[config.mk]
export PLATFORM = ihp-sg13g2
export DESIGN_NAME = ps2_keyboard_flat
export DESIGN_NICKNAME = d
export VERILOG_FILES = /design/src/rtl/ps2_pkg.sv /design/src/rtl/ps2_keyboard_if.sv /design/src/rtl/ps2_rx.sv /design/src/rtl/ps2_keyboard.sv /design/src/flat_wrapper.sv
export SDC_FILE = /design/constraint.sdc
export NUM_CORES = 1
export LEC_CHECK = 0
export ABC_CLOCK_PERIOD_IN_PS = 2000
export BUFFER_PORTS_ARGS = -buffer_cell sg13g2_buf_2
export CAP_MARGIN = 20
export CORE_ASPECT_RATIO = 0.75
export CORE_MARGIN = 25
export CORE_UTILIZATION = 56
export CTS_BUF_LIST = sg13g2_buf_4
export DETAILED_ROUTE_END_ITERATION = 8
export PLACE_DENSITY_LB_ADDON = 0.25
export SLEW_MARGIN = 30
export SYNTH_ARGS = -nofsm -noshare
export SYNTH_HDL_FRONTEND = slang
export SYNTH_HIERARCHICAL = 1
export SYNTH_SLANG_ARGS = --single-unit
[constraint.sdc]
create_clock -name CLK_CPU -period 2 [get_ports CLK_CPU]
set_clock_uncertainty 0.15 [all_clocks]
set_input_delay 0.2 -clock CLK_CPU [delete_from_list [all_inputs] [get_ports CLK_CPU]]
set_output_delay 0.2 -clock CLK_CPU [all_outputs]
set_load 0.1 [all_outputs]
[src/rtl/ps2_pkg.sv]
// Shared types, scan-code constants and the set-2 to ASCII lookup for the PS/2 keyboard.
package ps2_pkg;

  typedef enum logic [1:0] {
    IDLE,
    DATA,
    PARITY,
    STOP
  } rx_state_t;

  localparam logic [7:0] SC_EXT    = 8'hE0;
  localparam logic [7:0] SC_BREAK  = 8'hF0;
  localparam logic [7:0] SC_LSHIFT = 8'h12;
  localparam logic [7:0] SC_RSHIFT = 8'h59;

  // Set-2 make code to ASCII; 0x00 means unmapped. Shift uppercases letters and hides digits.
  function automatic logic [7:0] sc2ascii(input logic [7:0] code, input logic shift);
    logic [7:0] ch;
    ch = 8'h00;
    case (code)
      8'h1C: ch = 8'h61;  // a
      8'h32: ch = 8'h62;  // b
      8'h21: ch = 8'h63;  // c
      8'h23: ch = 8'h64;  // d
      8'h24: ch = 8'h65;  // e
      8'h2B: ch = 8'h66;  // f
      8'h34: ch = 8'h67;  // g
      8'h33: ch = 8'h68;  // h
      8'h43: ch = 8'h69;  // i
      8'h3B: ch = 8'h6A;  // j
      8'h42: ch = 8'h6B;  // k
      8'h4B: ch = 8'h6C;  // l
      8'h3A: ch = 8'h6D;  // m
      8'h31: ch = 8'h6E;  // n
      8'h44: ch = 8'h6F;  // o
      8'h4D: ch = 8'h70;  // p
      8'h15: ch = 8'h71;  // q
      8'h2D: ch = 8'h72;  // r
      8'h1B: ch = 8'h73;  // s
      8'h2C: ch = 8'h74;  // t
      8'h3C: ch = 8'h75;  // u
      8'h2A: ch = 8'h76;  // v
      8'h1D: ch = 8'h77;  // w
      8'h22: ch = 8'h78;  // x
      8'h35: ch = 8'h79;  // y
      8'h1A: ch = 8'h7A;  // z
      8'h45: ch = 8'h30;  // 0
      8'h16: ch = 8'h31;  // 1
      8'h1E: ch = 8'h32;  // 2
      8'h26: ch = 8'h33;  // 3
      8'h25: ch = 8'h34;  // 4
      8'h2E: ch = 8'h35;  // 5
      8'h36: ch = 8'h36;  // 6
      8'h3D: ch = 8'h37;  // 7
      8'h3E: ch = 8'h38;  // 8
      8'h46: ch = 8'h39;  // 9
      8'h29: ch = 8'h20;  // space
      8'h5A: ch = 8'h0D;  // enter
      8'h66: ch = 8'h08;  // backspace
      default: ch = 8'h00;
    endcase
    if (shift) begin
      if (ch >= 8'h61 && ch <= 8'h7A) ch = ch - 8'h20;
      else if (ch >= 8'h30 && ch <= 8'h39) ch = 8'h00;
    end
    return ch;
  endfunction

endpackage

[src/rtl/ps2_keyboard_if.sv]
// Keyboard port towards the memory subsystem: head-of-FIFO key, pop level and status.
interface ps2_keyboard_if;
  logic       clean_key_buffer;
  logic [7:0] pressed_key;
  logic       frame_err;
  logic       overflow;

  modport master (output clean_key_buffer, input pressed_key, frame_err, overflow);
  modport slave  (input clean_key_buffer, output pressed_key, frame_err, overflow);
endinterface

[src/rtl/ps2_rx.sv]
// PS/2 frame receiver: pin synchronizers, clock glitch filter, frame FSM and inter-bit timeout.
module ps2_rx
  import ps2_pkg::*;
#(
  parameter int unsigned FILTER_LEN = 4,
  parameter int unsigned TIMEOUT    = 24000
) (
  input  logic       clk,
  input  logic       rst,
  input  logic       ps2_clk,
  input  logic       ps2_data,
  output logic [7:0] code,
  output logic       code_valid,
  output logic       frame_err
);

  localparam int unsigned FW = $clog2(FILTER_LEN + 1);
  localparam int unsigned TW = $clog2(TIMEOUT + 1);

  logic [1:0]    clk_sync;
  logic [1:0]    data_sync;
  logic [FW-1:0] flt_cnt;
  logic          clk_flt;
  logic          fall;
  logic          din;

  rx_state_t     state, state_nxt;
  logic [2:0]    bit_cnt, bit_cnt_nxt;
  logic [7:0]    shreg, shreg_nxt;
  logic          par, par_nxt;
  logic [TW-1:0] to_cnt, to_cnt_nxt;
  logic [7:0]    code_nxt;
  logic          valid_nxt;
  logic          err_nxt;

  assign din = data_sync[1];

  // Two-flop synchronizers; reset to the released (high) bus level.
  always_ff @(posedge clk) begin
    if (rst) begin
      clk_sync  <= 2'b11;
      data_sync <= 2'b11;
    end else begin
      clk_sync  <= {clk_sync[0], ps2_clk};
      data_sync <= {data_sync[0], ps2_data};
    end
  end

  // Accept a new clock level after FILTER_LEN differing samples; strobe on 1->0.
  always_ff @(posedge clk) begin
    if (rst) begin
      flt_cnt <= '0;
      clk_flt <= 1'b1;
      fall    <= 1'b0;
    end else begin
      fall <= 1'b0;
      if (clk_sync[1] == clk_flt) begin
        flt_cnt <= '0;
      end else if (flt_cnt == FW'(FILTER_LEN - 1)) begin
        flt_cnt <= '0;
        clk_flt <= clk_sync[1];
        fall    <= clk_flt;
      end else begin
        flt_cnt <= flt_cnt + FW'(1);
      end
    end
  end

  // Frame FSM state and output registers.
  always_ff @(posedge clk) begin
    if (rst) begin
      state      <= IDLE;
      bit_cnt    <= '0;
      shreg      <= '0;
      par        <= 1'b0;
      to_cnt     <= '0;
      code       <= '0;
      code_valid <= 1'b0;
      frame_err  <= 1'b0;
    end else begin
      state      <= state_nxt;
      bit_cnt    <= bit_cnt_nxt;
      shreg      <= shreg_nxt;
      par        <= par_nxt;
      to_cnt     <= to_cnt_nxt;
      code       <= code_nxt;
      code_valid <= valid_nxt;
      frame_err  <= err_nxt;
    end
  end

  // Next state: advance on each filtered falling edge, abandon the frame on timeout.
  always_comb begin
    state_nxt   = state;
    bit_cnt_nxt = bit_cnt;
    shreg_nxt   = shreg;
    par_nxt     = par;
    to_cnt_nxt  = '0;
    code_nxt    = code;
    valid_nxt   = 1'b0;
    err_nxt     = 1'b0;
    if (fall) begin
      case (state)
        IDLE: begin
          if (!din) begin
            state_nxt   = DATA;
            bit_cnt_nxt = '0;
          end else begin
            err_nxt = 1'b1;
          end
        end
        DATA: begin
          shreg_nxt = {din, shreg[7:1]};
          if (bit_cnt == 3'd7) state_nxt = PARITY;
          else bit_cnt_nxt = bit_cnt + 3'd1;
        end
        PARITY: begin
          par_nxt   = din;
          state_nxt = STOP;
        end
        STOP: begin
          if (din && (^{shreg, par})) begin
            code_nxt  = shreg;
            valid_nxt = 1'b1;
          end else begin
            err_nxt = 1'b1;
          end
          state_nxt = IDLE;
        end
        default: state_nxt = IDLE;
      endcase
    end else if (state != IDLE) begin
      if (to_cnt == TW'(TIMEOUT - 1)) begin
        state_nxt = IDLE;
        err_nxt   = 1'b1;
      end else begin
        to_cnt_nxt = to_cnt + TW'(1);
      end
    end
  end

endmodule

[src/rtl/ps2_keyboard.sv]
// PS/2 keyboard top: receiver, set-2 make/break decoder and ASCII key FIFO.
module ps2_keyboard
  import ps2_pkg::*;
#(
  parameter int unsigned FIFO_DEPTH = 4,
  parameter int unsigned FILTER_LEN = 4,
  parameter int unsigned TIMEOUT    = 24000
) (
  input  logic          CLK_CPU,
  input  logic          resetp,
  input  logic          ps2_clk,
  input  logic          ps2_data,
  ps2_keyboard_if.slave kbd
);

  localparam int unsigned PW = $clog2(FIFO_DEPTH);
  localparam int unsigned CW = PW + 1;

  logic [7:0]    code;
  logic          code_valid;
  logic          rx_err;

  logic          ext, brk, shift;
  logic          ext_nxt, brk_nxt, shift_nxt;
  logic          push_c;
  logic [7:0]    ascii_c;

  logic [7:0]    mem [FIFO_DEPTH];
  logic [PW-1:0] wr_ptr, rd_ptr;
  logic [CW-1:0] count;
  logic          clean_q;
  logic          overflow_q;
  logic          empty_c, full_c, pop_c, wr_c;

  ps2_rx #(
    .FILTER_LEN(FILTER_LEN),
    .TIMEOUT   (TIMEOUT)
  ) u_rx (
    .clk       (CLK_CPU),
    .rst       (resetp),
    .ps2_clk   (ps2_clk),
    .ps2_data  (ps2_data),
    .code      (code),
    .code_valid(code_valid),
    .frame_err (rx_err)
  );

  assign ascii_c = sc2ascii(code, shift);

  // Decoder: track E0/F0 prefixes and shift, request a push for mapped make codes.
  always_comb begin
    ext_nxt   = ext;
    brk_nxt   = brk;
    shift_nxt = shift;
    push_c    = 1'b0;
    if (code_valid) begin
      if (code == SC_EXT) begin
        ext_nxt = 1'b1;
      end else if (code == SC_BREAK) begin
        brk_nxt = 1'b1;
      end else if (ext) begin
        ext_nxt = 1'b0;
        brk_nxt = 1'b0;
      end else if (brk) begin
        if (code == SC_LSHIFT || code == SC_RSHIFT) shift_nxt = 1'b0;
        brk_nxt = 1'b0;
      end else if (code == SC_LSHIFT || code == SC_RSHIFT) begin
        shift_nxt = 1'b1;
      end else begin
        push_c = (ascii_c != 8'h00);
      end
    end
  end

  // Decoder flag registers.
  always_ff @(posedge CLK_CPU) begin
    if (resetp) begin
      ext   <= 1'b0;
      brk   <= 1'b0;
      shift <= 1'b0;
    end else begin
      ext   <= ext_nxt;
      brk   <= brk_nxt;
      shift <= shift_nxt;
    end
  end

  assign empty_c = (count == '0);
  assign full_c  = (count == CW'(FIFO_DEPTH));
  assign pop_c   = kbd.clean_key_buffer & ~clean_q & ~empty_c;
  assign wr_c    = push_c & (~full_c | pop_c);

  // FIFO pointers, occupancy, pop edge detect and sticky overflow.
  always_ff @(posedge CLK_CPU) begin
    if (resetp) begin
      wr_ptr     <= '0;
      rd_ptr     <= '0;
      count      <= '0;
      clean_q    <= 1'b0;
      overflow_q <= 1'b0;
    end else begin
      clean_q <= kbd.clean_key_buffer;
      if (wr_c)  wr_ptr <= wr_ptr + PW'(1);
      if (pop_c) rd_ptr <= rd_ptr + PW'(1);
      count <= count + CW'(wr_c) - CW'(pop_c);
      if (push_c & full_c & ~pop_c) overflow_q <= 1'b1;
    end
  end

  // FIFO storage; contents are don't-care while the entry is unoccupied.
  always_ff @(posedge CLK_CPU) begin
    if (wr_c) mem[wr_ptr] <= ascii_c;
  end

  assign kbd.pressed_key = empty_c ? 8'h00 : mem[rd_ptr];
  assign kbd.frame_err   = rx_err;
  assign kbd.overflow    = overflow_q;

endmodule
[src/flat_wrapper.sv]
// flat-port wrapper written by rule: the top's interface ports become plain ports
module ps2_keyboard_flat import ps2_pkg::*;
#(
  parameter int unsigned FIFO_DEPTH = 4,
  parameter int unsigned FILTER_LEN = 4,
  parameter int unsigned TIMEOUT    = 24000
)
  (CLK_CPU, resetp, ps2_clk, ps2_data, kbd_clean_key_buffer, kbd_pressed_key, kbd_frame_err, kbd_overflow);
  ps2_keyboard_if kbd_i ();
  input  logic CLK_CPU;
  input  logic resetp;
  input  logic ps2_clk;
  input  logic ps2_data;
  input wire logic [$bits(kbd_i.clean_key_buffer)-1:0] kbd_clean_key_buffer;
  output wire logic [$bits(kbd_i.pressed_key)-1:0] kbd_pressed_key;
  output wire logic [$bits(kbd_i.frame_err)-1:0] kbd_frame_err;
  output wire logic [$bits(kbd_i.overflow)-1:0] kbd_overflow;
  assign kbd_i.clean_key_buffer = kbd_clean_key_buffer;
  assign kbd_pressed_key = kbd_i.pressed_key;
  assign kbd_frame_err = kbd_i.frame_err;
  assign kbd_overflow = kbd_i.overflow;
  ps2_keyboard #(.FIFO_DEPTH(FIFO_DEPTH), .FILTER_LEN(FILTER_LEN), .TIMEOUT(TIMEOUT)) u_core (.CLK_CPU(CLK_CPU), .resetp(resetp), .ps2_clk(ps2_clk), .ps2_data(ps2_data), .kbd(kbd_i));
endmodule
---- After elaboration in Yosys (flattened, before gate mapping) ----
Memory sizes are Yosys's and may differ from the RTL's. A register that Yosys moved wholly into a read port is not among the register bits.
Index checks and enable logic that the tools add are counted.
W data, S select, Z words.
storage, ports and cells
  flip-flop bits (word level) ............. 60
  memory bits (writable) .................. 32
  ROM bits ................................ 896
  input port bits ......................... 5
  output and inout port bits .............. 10
  logic and storage cells ................. 134
  memories ................................ 2
memory list
  memory           words  width  rd ports  clocked after memory_dff  wr ports  RTL line            RTL
  (no name shown)  128    7      1         1                         0         ps2_pkg.sv:20       case (code)
  u_core.mem       4      8      1         1                         1         ps2_keyboard.sv:28  logic [7:0] mem [FIFO_DEPTH];
cells by class
  add/sub/neg operators ................... 8
  magnitude comparators ................... 4
  equal/unequal tests ..................... 17
  multiplexer cells ....................... 39
  bitwise logic cells ..................... 18
  reduce and logical (&&, ||, !) cells .... 25
operator list
  operator                 count
  $mux W8                  5
  $mux W1                  20
  $eq A8 B8 Y1 const B     2
  $add A15 B1 Y15 const B  1
  $eq A15 B15 Y1 const B   1
  $mux W2                  7
  $mux W7                  2
  $not A1 Y1               12
  $reduce_and A2 Y1        5
  $reduce_or A3 Y1         3
  $reduce_xor A9 Y1        1
  $eq A8 B5 Y1 const B     1
  $eq A8 B7 Y1 const B     1
  $ge A8 B6 Y1 const B     1
  $ge A8 B7 Y1 const B     1
  $le A8 B6 Y1 const B     1
  $le A8 B7 Y1 const B     1
  $pmux W2 S4              1
  $reduce_and A4 Y1        2
  $reduce_bool A2 Y1       4
  $reduce_bool A8 Y1       1
  $sub A8 B6 Y8 const B    1
  $add A3 B1 Y3 const B    2
  $eq A3 B3 Y1 const B     2
  other kinds (22)         33

---- Logic depth before layout (Yosys ltp) ----
Gate-level depths: netlist of run 1.
  depth in word-level cells ............... 16
  mapped depth ............................ 11
  depth with buffers taken out ............ 7

---- Hierarchy ----
The synthesis of run 1 kept the hierarchy.
modules (own cells, without submodules)
  module        instances  cells an instance  area an instance (um^2)  sequential area each (um^2)
  ps2_keyboard  1          299                4981.9                   2057.5
  ps2_rx        1          240                4258.4                   2351.5

---- Worst setup path after synthesis of run 1 ----
Ideal clock, no wire load.
  kind .................................... register -> register
  from .................................... register u_core.u_rx.code[5]
  to ...................................... register u_core.count[2]
  library setup time ...................... 0.118 ns
  data arrival time ....................... 1.427 ns
  required time ........................... 1.732 ns
  slack ................................... 0.305 ns
  cell stages (with the launch flop) ...... 9
  path buffers ............................ 1
  period minus slack after synthesis ...... 1.695 ns
  cells stage by stage .................... dfrbpq_1 buf_8 or2_2 or4_1 a22oi_1 o21ai_1 a221oi_1 mux2_1 mux2_1
between the ends
  longest elaborated chain between the ends .. 11
  elaborated cells on any way between the ends .. 14
  those cells by class .................... 2 x add/sub; 4 x eq/ne; 6 x mux; 1 x bitwise; 1 x reduce/logical
ends and longest elaborated chain
  element                                              RTL line             RTL
  start: declaration                                   ps2_rx.sv:12         output logic [7:0] code,
  start signal: assignment                             ps2_rx.sv:86         code <= code_nxt;
  $eq A8 B5 Y1 / $eq A8 B7 Y1 (equally long branches)  ps2_keyboard.sv:67   end else if (code == SC_LSHIFT || code == SC_RSHIFT) begin
  $logic_or A1 B1 Y1                                   ps2_keyboard.sv:67
  $mux W1                                              ps2_keyboard.sv:67
  $mux W1                                              ps2_keyboard.sv:64   end else if (brk) begin
  $mux W1                                              ps2_keyboard.sv:61   end else if (ext) begin
  $mux W1                                              ps2_keyboard.sv:59   end else if (code == SC_BREAK) begin
  $mux W1 *                                            ps2_keyboard.sv:57   if (code == SC_EXT) begin
  $mux W1 *                                            ps2_keyboard.sv:56   if (code_valid) begin
  $and A1 B1 Y1 *                                      ps2_keyboard.sv:91   assign wr_c = push_c & (~full_c | pop_c);
  $add A3 B1 Y3 *                                      ps2_keyboard.sv:105  count <= count + CW'(wr_c) - CW'(pop_c);
  $sub A3 B1 Y3 *                                      ps2_keyboard.sv:105
  end signal: assignment                               ps2_keyboard.sv:105
  end: declaration                                     ps2_keyboard.sv:30   logic [CW-1:0] count;
Mark *: on every way between the ends. The rest lies on a longest branch, timed or not.
A chain may end at the register's enable or synchronous reset.

---- Final worst setup path of run 1 ----
  from .................................... register u_core.u_rx.code[7]
  to ...................................... memory u_core.mem[0][1]
between the ends
  longest elaborated chain between the ends .. 16
  elaborated cells on any way between the ends .. 26
  those cells by class .................... 1 x add/sub; 4 x order compare; 4 x eq/ne; 12 x mux; 1 x bitwise; 4 x reduce/logical
ends and longest elaborated chain
  element                                              RTL line             RTL
  $mux W8                                              ps2_pkg.sv:20
  $ge A8 B6 Y1 / $le A8 B6 Y1 (equally long branches)  ps2_pkg.sv:64        else if (ch >= 8'h30 && ch <= 8'h39) ch = 8'h00;
  $logic_and A1 B1 Y1                                  ps2_pkg.sv:64
  $mux W8                                              ps2_pkg.sv:64
  $mux W8                                              ps2_pkg.sv:63        if (ch >= 8'h61 && ch <= 8'h7A) ch = ch - 8'h20;
  $mux W8                                              ps2_pkg.sv:62        if (shift) begin
  $reduce_bool A8 Y1                                   ps2_keyboard.sv:70   push_c = (ascii_c != 8'h00);
  $mux W1                                              ps2_keyboard.sv:67
  $mux W1                                              ps2_keyboard.sv:64
  $mux W1                                              ps2_keyboard.sv:61
  $mux W1                                              ps2_keyboard.sv:59
  $mux W1                                              ps2_keyboard.sv:57
  $mux W1                                              ps2_keyboard.sv:56
  $and A1 B1 Y1                                        ps2_keyboard.sv:91
  $mux W1                                              ps2_keyboard.sv:112  if (wr_c) mem[wr_ptr] <= ascii_c;
  $mux W1 (not written as such)                        ps2_keyboard.sv:112
  end: declaration                                     ps2_keyboard.sv:28
Parallel ways exist; a longest one is shown, timed or not.

==> results by group, run 1 <==
Outcome
  – Run status: finished, violations left
  – Failing checks: max-fanout violations

Setup path
  – Slowest stage cell, crit path: dfrbpq_1
  – Worst path bufs/invs: 2
  – Crit Path Class: reg -> reg
  – Worst EP required: 2.03 ns
  – Worst path max stage delay: 0.28 ns
  – Family with the most delay on the worst path: simple AND/OR/NAND/NOR gates
  – Worst Path Arrival: 1.97 ns
  – Startpoint types: flop
  – Crit. End Element: flop
  – Crit-path cells: nand2b_2, or4_1, a22oi_1, o21ai_1, a221oi_1, buf_4, nand3b_1, buf_2, mux2_1
  – CP max FO: 8

STA
  – Aggregate negative setup slack: 0 ns
  – FMAX: 0.514 GHz
  – Fin. max-slew vios: 0
  – Final Hold Fails: 0
  – Max-slew headroom: 0.849
  – Hold Slack: 0.138 ns
  – Final setup fails: 0
  – PnR worst setup slack: 0.0529 ns
  – Worst Tran Pin Value: 0.379 ns
  – Final Cycle Share: 0.974
  – Tmin final: 1.95 ns
  – Max-fanout violation count: 1

Synth
  – Largest area contributor in the netlist: dfrbpq_1
  – Top_reg_cell synth: dfrbpq_1
  – Top post-synthesis cells by area: dfrbpq_1 48%, mux2_1 8.8%, nor2_1 4.2%
  – Syn. warnings: 5
  – Syn_area_per_cell: 17.1 µm²
  – Synth top area share: 0.477
  – Netlist cell types: 35
  – Mapped Area: 0.00924 mm²
  – Post-Synthesis Cells: 539
  – Sequential area share after synthesis: 0.477
  – #FFs+latches synth: 90

Routing
  – Metal4 Routed Length: 469 µm
  – Final ANT Viol Nets: 0
  – Routed WL per cell: 22.1 µm
  – Routed wire length: 15000 µm
  – Drt drc: 0
  – First DRT Iteration DRCs: 209
  – Drt first pass iters: 4
  – Vias/cell: 5.89
  – DR vias: 3999
  – Metal2 WL: 7490 µm
  – Highest routed layer: Metal5
  – DR WL Metal3: 6970 µm

Floorplan
  – Die Wd: 198 µm
  – Die height: 161 µm
  – Core Rows: 29
  – Tap Cells: 0
  – Num ports: 15
  – Effective utilization at floorplan: 0.570
  – Die area: 0.0320 mm²
  – CORE AREA: 0.0162 mm²

Placed design
  – GP Congestion: 0.506
  – Pre-CTS WS: 0.0833 ns
  – Post-DP HPWL: 11500 µm
  – IO buf count: 13

Clock network
  – Worst-Skew Late Latency: 0.29 ns
  – Max H-tree Level: 4
  – Clock Sinks: 90
  – CTS Buf Count: 17
  – Clk buf depth: 2
  – Clock Pin Slew Worst Setup and Hold Paths: 0.05 ns
  – CTS tree: done
  – Root buf cell: buf_4

Global routing
  – Overall routing resource usage: 0.0655
  – Initial antenna violation count: 0
  – Global route overflow: 0
  – Largest net degree at the start of global routing: 17
  – Vias in the first global route: 4115
  – Global-route wire length before repair: 24600 µm

Finish
  – Nets: 680
  – Diode count: 0
  – Most frequent cells in the layout: 90 x tiehi, 89 x dfrbpq_1, 53 x nor2_1
  – Commonest non-fill, non-tap cell in the layout: tiehi
  – Share of layout cells above drive strength 1: 0.0810
  – Syn-to-layout area delta: 12.5%

Flow run
  – MaxCap Viol Count: 0

Hold path
  – Hold Crit Class: reg -> reg

Power
  – Static Leak: 403 nW
  – Power per Cell Area: 317 mW/mm²
  – Worst vdd ir: 2940 µV
[stage by stage]
step	utilization	instances	instance area (µm²)	power, W
floorplan	-	627	9880	0.00258
global placement	0.617	650	10000	0.00261
detailed placement	0.617	650	10000	0.00261
CTS	0.638	677	10300	0.00332
global route	0.642	679	10400	0.00340
finish	0.642	679	10400	0.00330
[cell families (layout without fill, tap and decap cells)]
group           count (synthesis)  in the layout  share of synthesized area
simple gates                  238            238                      0.229
flops                          90             90                      0.477
compound gates                 76             76                     0.0820
mux                            52             52                      0.117
buf+inv                        50            102                     0.0454
xor+xnor                       30             30                     0.0471
other cells                     3             91                    0.00236
[worst register-to-register path, stage delays in order (launching register included)]
cell	delay [ns]
dfrbpq_1	0.28
nand2b_2	0.19
or4_1	0.23
a22oi_1	0.09
o21ai_1	0.14
a221oi_1	0.18
buf_4	0.16
nand3b_1	0.09
buf_2	0.15
mux2_1	0.16
[path summary, 6_finish.rpt]
check / depth (start not counted) / endpoint / from / slack (ns)
max reg2reg: 9 / u_core/mem[0][1] / u_core/u_rx/code[7] / 0.05
min reg2reg: 1 / u_core/u_rx/data_sync[1] / u_core/u_rx/data_sync[0] / 0.14
max: 9 / u_core/mem[0][1] / u_core/u_rx/code[7] / 0.05
min: 1 / u_core/u_rx/data_sync[1] / u_core/u_rx/data_sync[0] / 0.14
[Yosys cell counts (2+ instances only)]
library cell  count
a221oi_1          4
a21oi_1          26
nor2_1           54
or2_2             3
mux2_1           45
buf_1            17
nor2b_1          40
a22oi_1          14
tiehi             2
buf_4             6
nand3_1          25
a21o_1            6
nor3_1            9
o21ai_1          26
mux4_1            7
nand3b_1          7
xor2_1           13
or2_1             8
inv_1            18
and3_1            2
nand4_1          10
or4_1             2
nor4_1            4
dfrbpq_1         90
or3_1             2
buf_2             7
nand2b_1         15
nor4_2            2
nor2_2            2
and2_1           17
nand2_1          35
buf_8             2
xnor2_1          17
[routing by layer]
layer,up-vias,global-route usage
Metal5,-,0.000768
Metal4,6,0.000278
Metal3,122,0.112
Metal2,1766,0.153
Metal1,2105,-
[cell type report]
| type | count | area, µm² |
|---|---|---|
| clock buffer | 17 | 247 |
| sequential | 90 | 4410 |
| multi-input combinational | 396 | 4410 |
| inverter | 18 | 99.8 |
| tie | 91 | 660 |
| timing repair buffer | 61 | 535 |
| fill | 825 | 5810 |
| clock inverter | 6 | 32.7 |
[timing repair]
item                       CTS  global route
hold buffers                 4             0
gates resized for setup      0            10
setup endpoints to repair    0            32
hold endpoints to repair     6             0
setup buffers                0             2
[power breakdown]
part	total, W	switching [W]	internal, W
Clock	0.000714	0.000394	0.000319
Combinational	0.000127	0.0000642	0.0000632
Sequential	0.00245	0.0000166	0.00244
[registers in the layout, summed over array words and instances (netlist names), 2 cells and up, named ones only]
signal / cells
u_core/rd_ptr: 2
u_core/u_rx/shreg: 8
u_core/u_rx/flt_cnt: 3
u_core/mem: 28
u_core/u_rx/data_sync: 2
u_core/u_rx/code: 8
u_core/u_rx/clk_sync: 2
u_core/u_rx/to_cnt: 15
u_core/wr_ptr: 2
u_core/count: 3
u_core/u_rx/bit_cnt: 3
u_core/u_rx/state: 2
Power figures use the tool's default switching activity.
==> inputs of run 2 (changes only) <==
Settings changed: ABC_CLOCK_PERIOD_IN_PS 2000 to 2200, SLEW_MARGIN 30 to 20.
Clock period 2 ns to 2.2 ns, I/O delays scaled along.
==> run 2 against run 1 <==
Effect of this change: the flow still finishes with violations (max-fanout violations); sequential cell count unchanged; worst setup slack better by 0.095 ns; first-iteration DRC count is 11% lower; total power fell by 9.1%; critical path type unchanged.
==> results by group, run 2 (synthesis gave the netlist of run 1 again) <==
Outcome
  – Run status: finished, violations left (unchanged)
  – Failing checks: max-fanout violations (unchanged)

Setup path
  – Crit-path cells: buf_1, or2_2, or4_1, a22oi_1, o21ai_1, a221oi_1, buf_2, nand3_1, buf_1, mux2_1 (was nand2b_2, or4_1, a22oi_1, o21ai_1, a221oi_1, buf_4, nand3b_1, buf_2, mux2_1)
  – CP max FO: 7 (was 8)
  – Slowest stage cell, crit path: or4_1 (was dfrbpq_1)
  – R2r endpoint: u_core/mem[1][5] (was u_core/mem[0][1])
  – Worst Path Arrival: 2.08 ns (was 1.97 ns)
  – Crit Path Class: reg -> reg (unchanged)
  – Critical R2R Launch: u_core/u_rx/code[4] (was u_core/u_rx/code[7])
  – Crit. End Element: flop (unchanged)
  – Startpoint types: flop (unchanged)
  – Worst EP required: 2.23 ns (was 2.03 ns)
  – R2R depth: 10 (was 9)
  – CP most frequent cell: buf_1
  – Internal reg-to-reg setup slack: 0.15 ns (was 0.05 ns)
  – Worst path max stage delay: 0.24 ns (was 0.28 ns)

Clock network
  – Worst-Skew Late Latency: 0.30 ns (was 0.29 ns)
  – Clk buf depth: 2 (unchanged)
  – CTS tree: done (unchanged)
  – Root buf cell: buf_4 (unchanged)
  – Clock Sinks: 90 (unchanged)
  – CTS Buf Count: 17 (unchanged)
  – Max H-tree Level: 4 (unchanged)
  – Clock Pin Slew Worst Setup and Hold Paths: 0.05 ns (about the same)

STA
  – Max-slew headroom: 0.841 (was 0.849)
  – Final Hold Fails: 0 (unchanged)
  – Final setup fails: 0 (unchanged)
  – Aggregate negative setup slack: 0 ns (unchanged)
  – Fin. max-slew vios: 0 (unchanged)
  – Final Cycle Share: 0.933 (was 0.974)
  – FMAX: 0.487 GHz (was 0.514 GHz)
  – Max-fanout violation count: 1 (unchanged)
  – PnR worst setup slack: 0.148 ns (was 0.0529 ns)
  – Worst Tran Pin Value: 0.399 ns (was 0.379 ns)
  – Tmin final: 2.05 ns (was 1.95 ns)

Flow run
  – MaxCap Viol Count: 0 (unchanged)

Hold path
  – Hold EP: u_core/u_rx/data_sync[1] (unchanged)
  – Hold depth: 1 (unchanged)
  – Hold Crit Class: reg -> reg (unchanged)
  – Min-delay src: u_core/u_rx/data_sync[0] (unchanged)

Floorplan
  – Num ports: 15 (unchanged)
  – Die area: 0.0320 mm² (unchanged)
  – Effective utilization at floorplan: 0.570 (unchanged)
  – Core Rows: 29 (unchanged)
  – CORE AREA: 0.0162 mm² (unchanged)
  – Die Wd: 198 µm (unchanged)
  – Die height: 161 µm (unchanged)
  – Tap Cells: 0 (unchanged)

Finish
  – Most frequent cells in the layout: 90 x dfrbpq_1, 90 x tiehi, 54 x nor2_1 (was 90 x tiehi, 89 x dfrbpq_1, 53 x nor2_1)
  – Diode count: 0 (unchanged)
  – Filler cell count in the final layout: 830 (was 825)
  – Final core utilization: 0.639 (was 0.642)
  – Share of layout cells above drive strength 1: 0.0618 (was 0.0810)
  – Max FFs per register: 28 (unchanged)
  – Largest Register: u_core/mem (unchanged)
  – Largest registers: u_core/mem: 28 flops, u_core/u_rx/to_cnt: 15 flops (unchanged)
  – Nets: 681 (was 680)
  – Syn-to-layout area delta: 12.2% (was 12.5%)
  – Design area: 0.0104 mm² (about the same)

Global routing
  – Initial antenna violation count: 0 (unchanged)
  – Overall routing resource usage: 0.0642 (was 0.0655)
  – Largest net degree at the start of global routing: 17 (unchanged)
  – Global route overflow: 0 (unchanged)
  – Vias in the first global route: 4057 (was 4115)
  – Global-route wire length before repair: 24000 µm (was 24600 µm)

Placed design
  – Area after DPL: 0.0100 mm² (about the same)
  – Pre-CTS WS: 0.142 ns (was 0.0833 ns)
  – GP Congestion: 0.495 (was 0.506)
  – IO buf count: 13 (unchanged)
  – Post-DP HPWL: 11100 µm (was 11500 µm)

Power
  – Worst vdd ir: 5420 µV (was 2940 µV)
  – Static Leak: 405 nW (was 403 nW)
  – Power per Cell Area: 289 mW/mm² (was 317 mW/mm²)

Routing
  – First DRT Iteration DRCs: 185 (was 209)
  – Metal4 Routed Length: 283 µm (was 469 µm)
  – Drt first pass iters: 5 (was 4)
  – DR WL Metal3: 6960 µm (was 6970 µm)
  – Final ANT Viol Nets: 0 (unchanged)
  – Vias/cell: 5.83 (was 5.89)
  – Drt drc: 0 (unchanged)
  – DR vias: 3962 (was 3999)
  – Routed WL per cell: 21.5 µm (was 22.1 µm)
  – Routed wire length: 14600 µm (was 15000 µm)
  – Metal2 WL: 7400 µm (was 7490 µm)
[run 2: worst max path at each step]
stage / from / to / depth (start not counted) / slack [ns]
after CTS: u_core/u_rx/code[4] / u_core/mem[2][3] / 9 / 0.12
after floorplan: u_core/u_rx/code[5] / u_core/count[2] / 8 / 0.51
after detailed placement: u_core/u_rx/code[3] / u_core/mem[2][3] / 9 / 0.14
final: u_core/u_rx/code[4] / u_core/mem[1][5] / 10 / 0.15
after global routing: u_core/u_rx/code[3] / u_core/mem[1][5] / 10 / -0.01
after global placement: u_core/u_rx/code[5] / u_core/mem[3][2] / 9 / 0.20
[run 2: through the flow]
stage               hold slack [ns]  cells  total power (W)
global placement              0.122    652          0.00237
floorplan                     0.109    627          0.00235
finish                        0.141    680          0.00300
CTS                           0.144    679          0.00302
detailed placement            0.125    652          0.00237
global route                  0.156    680          0.00309
[run 2: per-layer routing]
metal | track usage | vias up | part of all wire
Metal5 | 0 | - | 0.00020
Metal4 | 0 | 2 | 0.019
Metal3 | 0.110 | 72 | 0.48
Metal2 | 0.151 | 1774 | 0.51
Metal1 | - | 2114 | -
[run 2: layout make-up]
class	instances	area, µm²	area share
Sequential cell	90	4410	0.425
Clock inverter	6	32.7	0.00315
Clock buffer	17	247	0.0238
Inverter	18	98.0	0.00945
Timing Repair Buffer	62	523	0.0504
Multi-Input combinational cell	396	4390	0.424
Tie cell	91	660	0.0637
[run 2: worst max-delay path, delay by kind of cell, from the launching register on]
kind / cells / cell delay (ns)
AND/OR/NAND/NOR: 3 / 0.51
AO/OA/AOI/OAI: 3 / 0.40
buffers and inverters: 3 / 0.48
flip-flops: 1 / 0.20
multiplexers: 1 / 0.19
[run 2: report_power, final]
group | total [W] | switching (W) | internal (W)
logic | 0.000115 | 0.0000573 | 0.0000575
registers | 0.00223 | 0.0000156 | 0.00222
clock network | 0.000648 | 0.000358 | 0.000290
total | 0.00300 | 0.000431 | 0.00256
[run 2: repair_timing]
item                       CTS  global route
gates resized for setup      0             2
setup endpoints to repair    0            28
setup buffers                0             2
hold endpoints to repair     5             0
hold buffers                 4             0
==> inputs of run 3 (changes only) <==
--- a/config.mk
+++ b/config.mk
@@ -9,3 +9,2 @@
 export BUFFER_PORTS_ARGS = -buffer_cell sg13g2_buf_2
-export CAP_MARGIN = 20
 export CORE_ASPECT_RATIO = 0.75
@@ -16,2 +15,3 @@
 export PLACE_DENSITY_LB_ADDON = 0.25
+export SKIP_CTS_REPAIR_TIMING = 1
 export SLEW_MARGIN = 20
--- a/constraint.sdc
+++ b/constraint.sdc
@@ -4,2 +4,2 @@
 set_output_delay 0.22 -clock CLK_CPU [all_outputs]
-set_load 0.1 [all_outputs]
+set_load 0.02 [all_outputs]
==> run 3 against run 2 <==
Effect of this change: the flow still finishes with violations (max-fanout violations); worst hold slack better by 0.0018 ns; cell area hardly changed; maximum frequency is 0.14% higher; die area stayed put; register-to-register slack hardly changed; utilization hardly changed; critical path type unchanged; largest cell class unchanged.
==> results by group, run 3 (synthesis gave the netlist of run 1 again) <==
Setup path
  – Worst EP required: 2.22 ns (was 2.23 ns)
  – Startpoint types: flop (unchanged)
  – Critical R2R Launch: u_core/u_rx/code[5] (was u_core/u_rx/code[4])
  – CP startpoint: u_core/u_rx/code[5] (was u_core/u_rx/code[4])
  – Crit Path Class: reg -> reg (unchanged)
  – Worst Path Arrival: 2.07 ns (was 2.08 ns)
  – Internal reg-to-reg setup slack: 0.15 ns (about the same)
  – CP max FO: 8 (was 7)
  – Crit. End Element: flop (unchanged)

Placed design
  – Area after DPL: 0.00999 mm² (was 0.0100 mm²)
  – IO buf count: 13 (unchanged)
  – Placed insts: 650 (was 652)
  – Pre-CTS WS: 0.0970 ns (was 0.142 ns)
  – GP Congestion: 0.488 (was 0.495)
  – Post-DP HPWL: 11000 µm (was 11100 µm)

Finish
  – Final core utilization: 0.639 (about the same)
  – Non-filler instance count after layout: 680 (unchanged)
  – Most frequent cells in the layout: 90 x dfrbpq_1, 90 x tiehi, 54 x nor2_1 (unchanged)
  – Design area: 0.0104 mm² (about the same)
  – Diode count: 0 (unchanged)
  – Nets: 681 (unchanged)
  – Largest Register: u_core/mem (unchanged)
  – Share of layout cells above drive strength 1: 0.0647 (was 0.0618)
  – Syn-to-layout area delta: 12.1% (was 12.2%)
  – Max FFs per register: 28 (unchanged)
  – Largest registers: u_core/mem: 28 flops, u_core/u_rx/to_cnt: 15 flops (unchanged)
  – Filler cell count in the final layout: 834 (was 830)

Outcome
  – Failing checks: max-fanout violations (unchanged)
  – Run status: finished, violations left (unchanged)

Floorplan
  – Tap Cells: 0 (unchanged)
  – Die Wd: 198 µm (unchanged)
  – CORE AREA: 0.0162 mm² (unchanged)
  – Core Rows: 29 (unchanged)
  – Effective utilization at floorplan: 0.570 (unchanged)
  – Num ports: 15 (unchanged)
  – Die area: 0.0320 mm² (unchanged)
  – Die height: 161 µm (unchanged)

Hold path
  – Hold Crit Class: reg -> reg (unchanged)
  – Min-delay src: u_core/u_rx/clk_sync[0] (was u_core/u_rx/data_sync[0])

STA
  – Final setup fails: 0 (unchanged)
  – Tmin final: 2.05 ns (about the same)
  – Worst Tran Pin Value: 0.373 ns (was 0.399 ns)
  – Final Hold Fails: 0 (unchanged)
  – Max-fanout violation count: 1 (unchanged)
  – PnR worst setup slack: 0.151 ns (was 0.148 ns)
  – Fin. max-slew vios: 0 (unchanged)
  – Max-slew headroom: 0.851 (was 0.841)
  – RSZ-0062 raised after global routing: no
  – Aggregate negative setup slack: 0 ns (unchanged)
  – FMAX: 0.488 GHz (was 0.487 GHz)
  – Final Cycle Share: 0.931 (was 0.933)

Global routing
  – Largest net degree at the start of global routing: 17 (unchanged)
  – Initial antenna violation count: 0 (unchanged)
  – Global-route wire length before repair: 23400 µm (was 24000 µm)
  – Global route overflow: 0 (unchanged)
  – Vias in the first global route: 4001 (was 4057)
  – Overall routing resource usage: 0.0620 (was 0.0642)

Power
  – Static Leak: 402 nW (was 405 nW)
  – Worst vdd ir: 7200 µV (was 5420 µV)
  – Power per Cell Area: 288 mW/mm² (was 289 mW/mm²)

Clock network
  – Worst-Skew Late Latency: 0.29 ns (was 0.30 ns)
  – Root buf cell: buf_4 (unchanged)
  – Clock Pin Slew Worst Setup and Hold Paths: 0.05 ns (about the same)
  – CTS tree: done (unchanged)
  – Clock Sinks: 90 (unchanged)
  – CTS Buf Count: 17 (unchanged)
  – Max H-tree Level: 4 (unchanged)
  – Clk buf depth: 2 (unchanged)

Routing
  – Vias/cell: 5.75 (was 5.83)
  – DR vias: 3910 (was 3962)
  – Routed wire length: 14300 µm (was 14600 µm)
  – First DRT Iteration DRCs: 212 (was 185)
  – Final ANT Viol Nets: 0 (unchanged)
  – Drt drc: 0 (unchanged)
  – Drt first pass iters: 4 (was 5)
  – Routed WL per cell: 21.0 µm (was 21.5 µm)

Flow run
  – MaxCap Viol Count: 0 (unchanged)
-- run 3: cell types whose count changed in the layout (fill, tap and decap cells not counted) --
cell / previous run / this run
buf_4: 18 / 17
buf_2: 16 / 20
buf_1: 41 / 38
nor2b_1: 39 / 40
nor2b_2: 1 / 0
-- run 3: routing by layer --
layer   global-route usage  up-vias  wire, µm
Metal1                   -     2116         -
Metal2               0.141     1722      7030
Metal3               0.110       72      6880
Metal4                   0        0       348
Metal5                   0        -         0
-- run 3: worst paths after layout --
path / to / cells after the start
setup / recovery: u_core/mem[0][6] / 10
hold / removal: u_core/u_rx/clk_sync[1] / 1
setup reg to reg: u_core/mem[0][6] / 10
hold reg to reg: u_core/u_rx/clk_sync[1] / 1
-- run 3: through the flow --
stage / power, W / hold slack [ns]
floorplan: 0.00235 / 0.109
finish: 0.00298 / 0.143
global placement: 0.00237 / 0.124
global route: 0.00308 / 0.167
CTS: 0.00300 / -0.0854
detailed placement: 0.00237 / 0.127
-- run 3: layout make-up --
class / count / area (µm²) / area share
clock buffer: 17 / 247 / 0.0238
clock inverter: 6 / 32.7 / 0.00315
inverter: 18 / 98.0 / 0.00946
multi-input combinational: 396 / 4390 / 0.424
sequential: 90 / 4410 / 0.426
tie: 91 / 660 / 0.0637
timing repair buffer: 62 / 523 / 0.0504
-- run 3: power breakdown --
part / internal (W) / total (W) / switching [W]
Sequential: 0.00222 / 0.00223 / 0.0000153
Combinational: 0.0000572 / 0.000113 / 0.0000556
Clock: 0.000290 / 0.000636 / 0.000345
-- run 3: worst max-delay path, cell delays in order (launching register included) --
cell      delay [ns]
dfrbpq_1        0.27
buf_1           0.18
or3_1           0.11
nand3_1         0.13
a221oi_1        0.20
nor2b_1         0.12
a221oi_1        0.18
buf_2           0.14
nand3b_1        0.08
buf_1           0.18
mux2_1          0.18
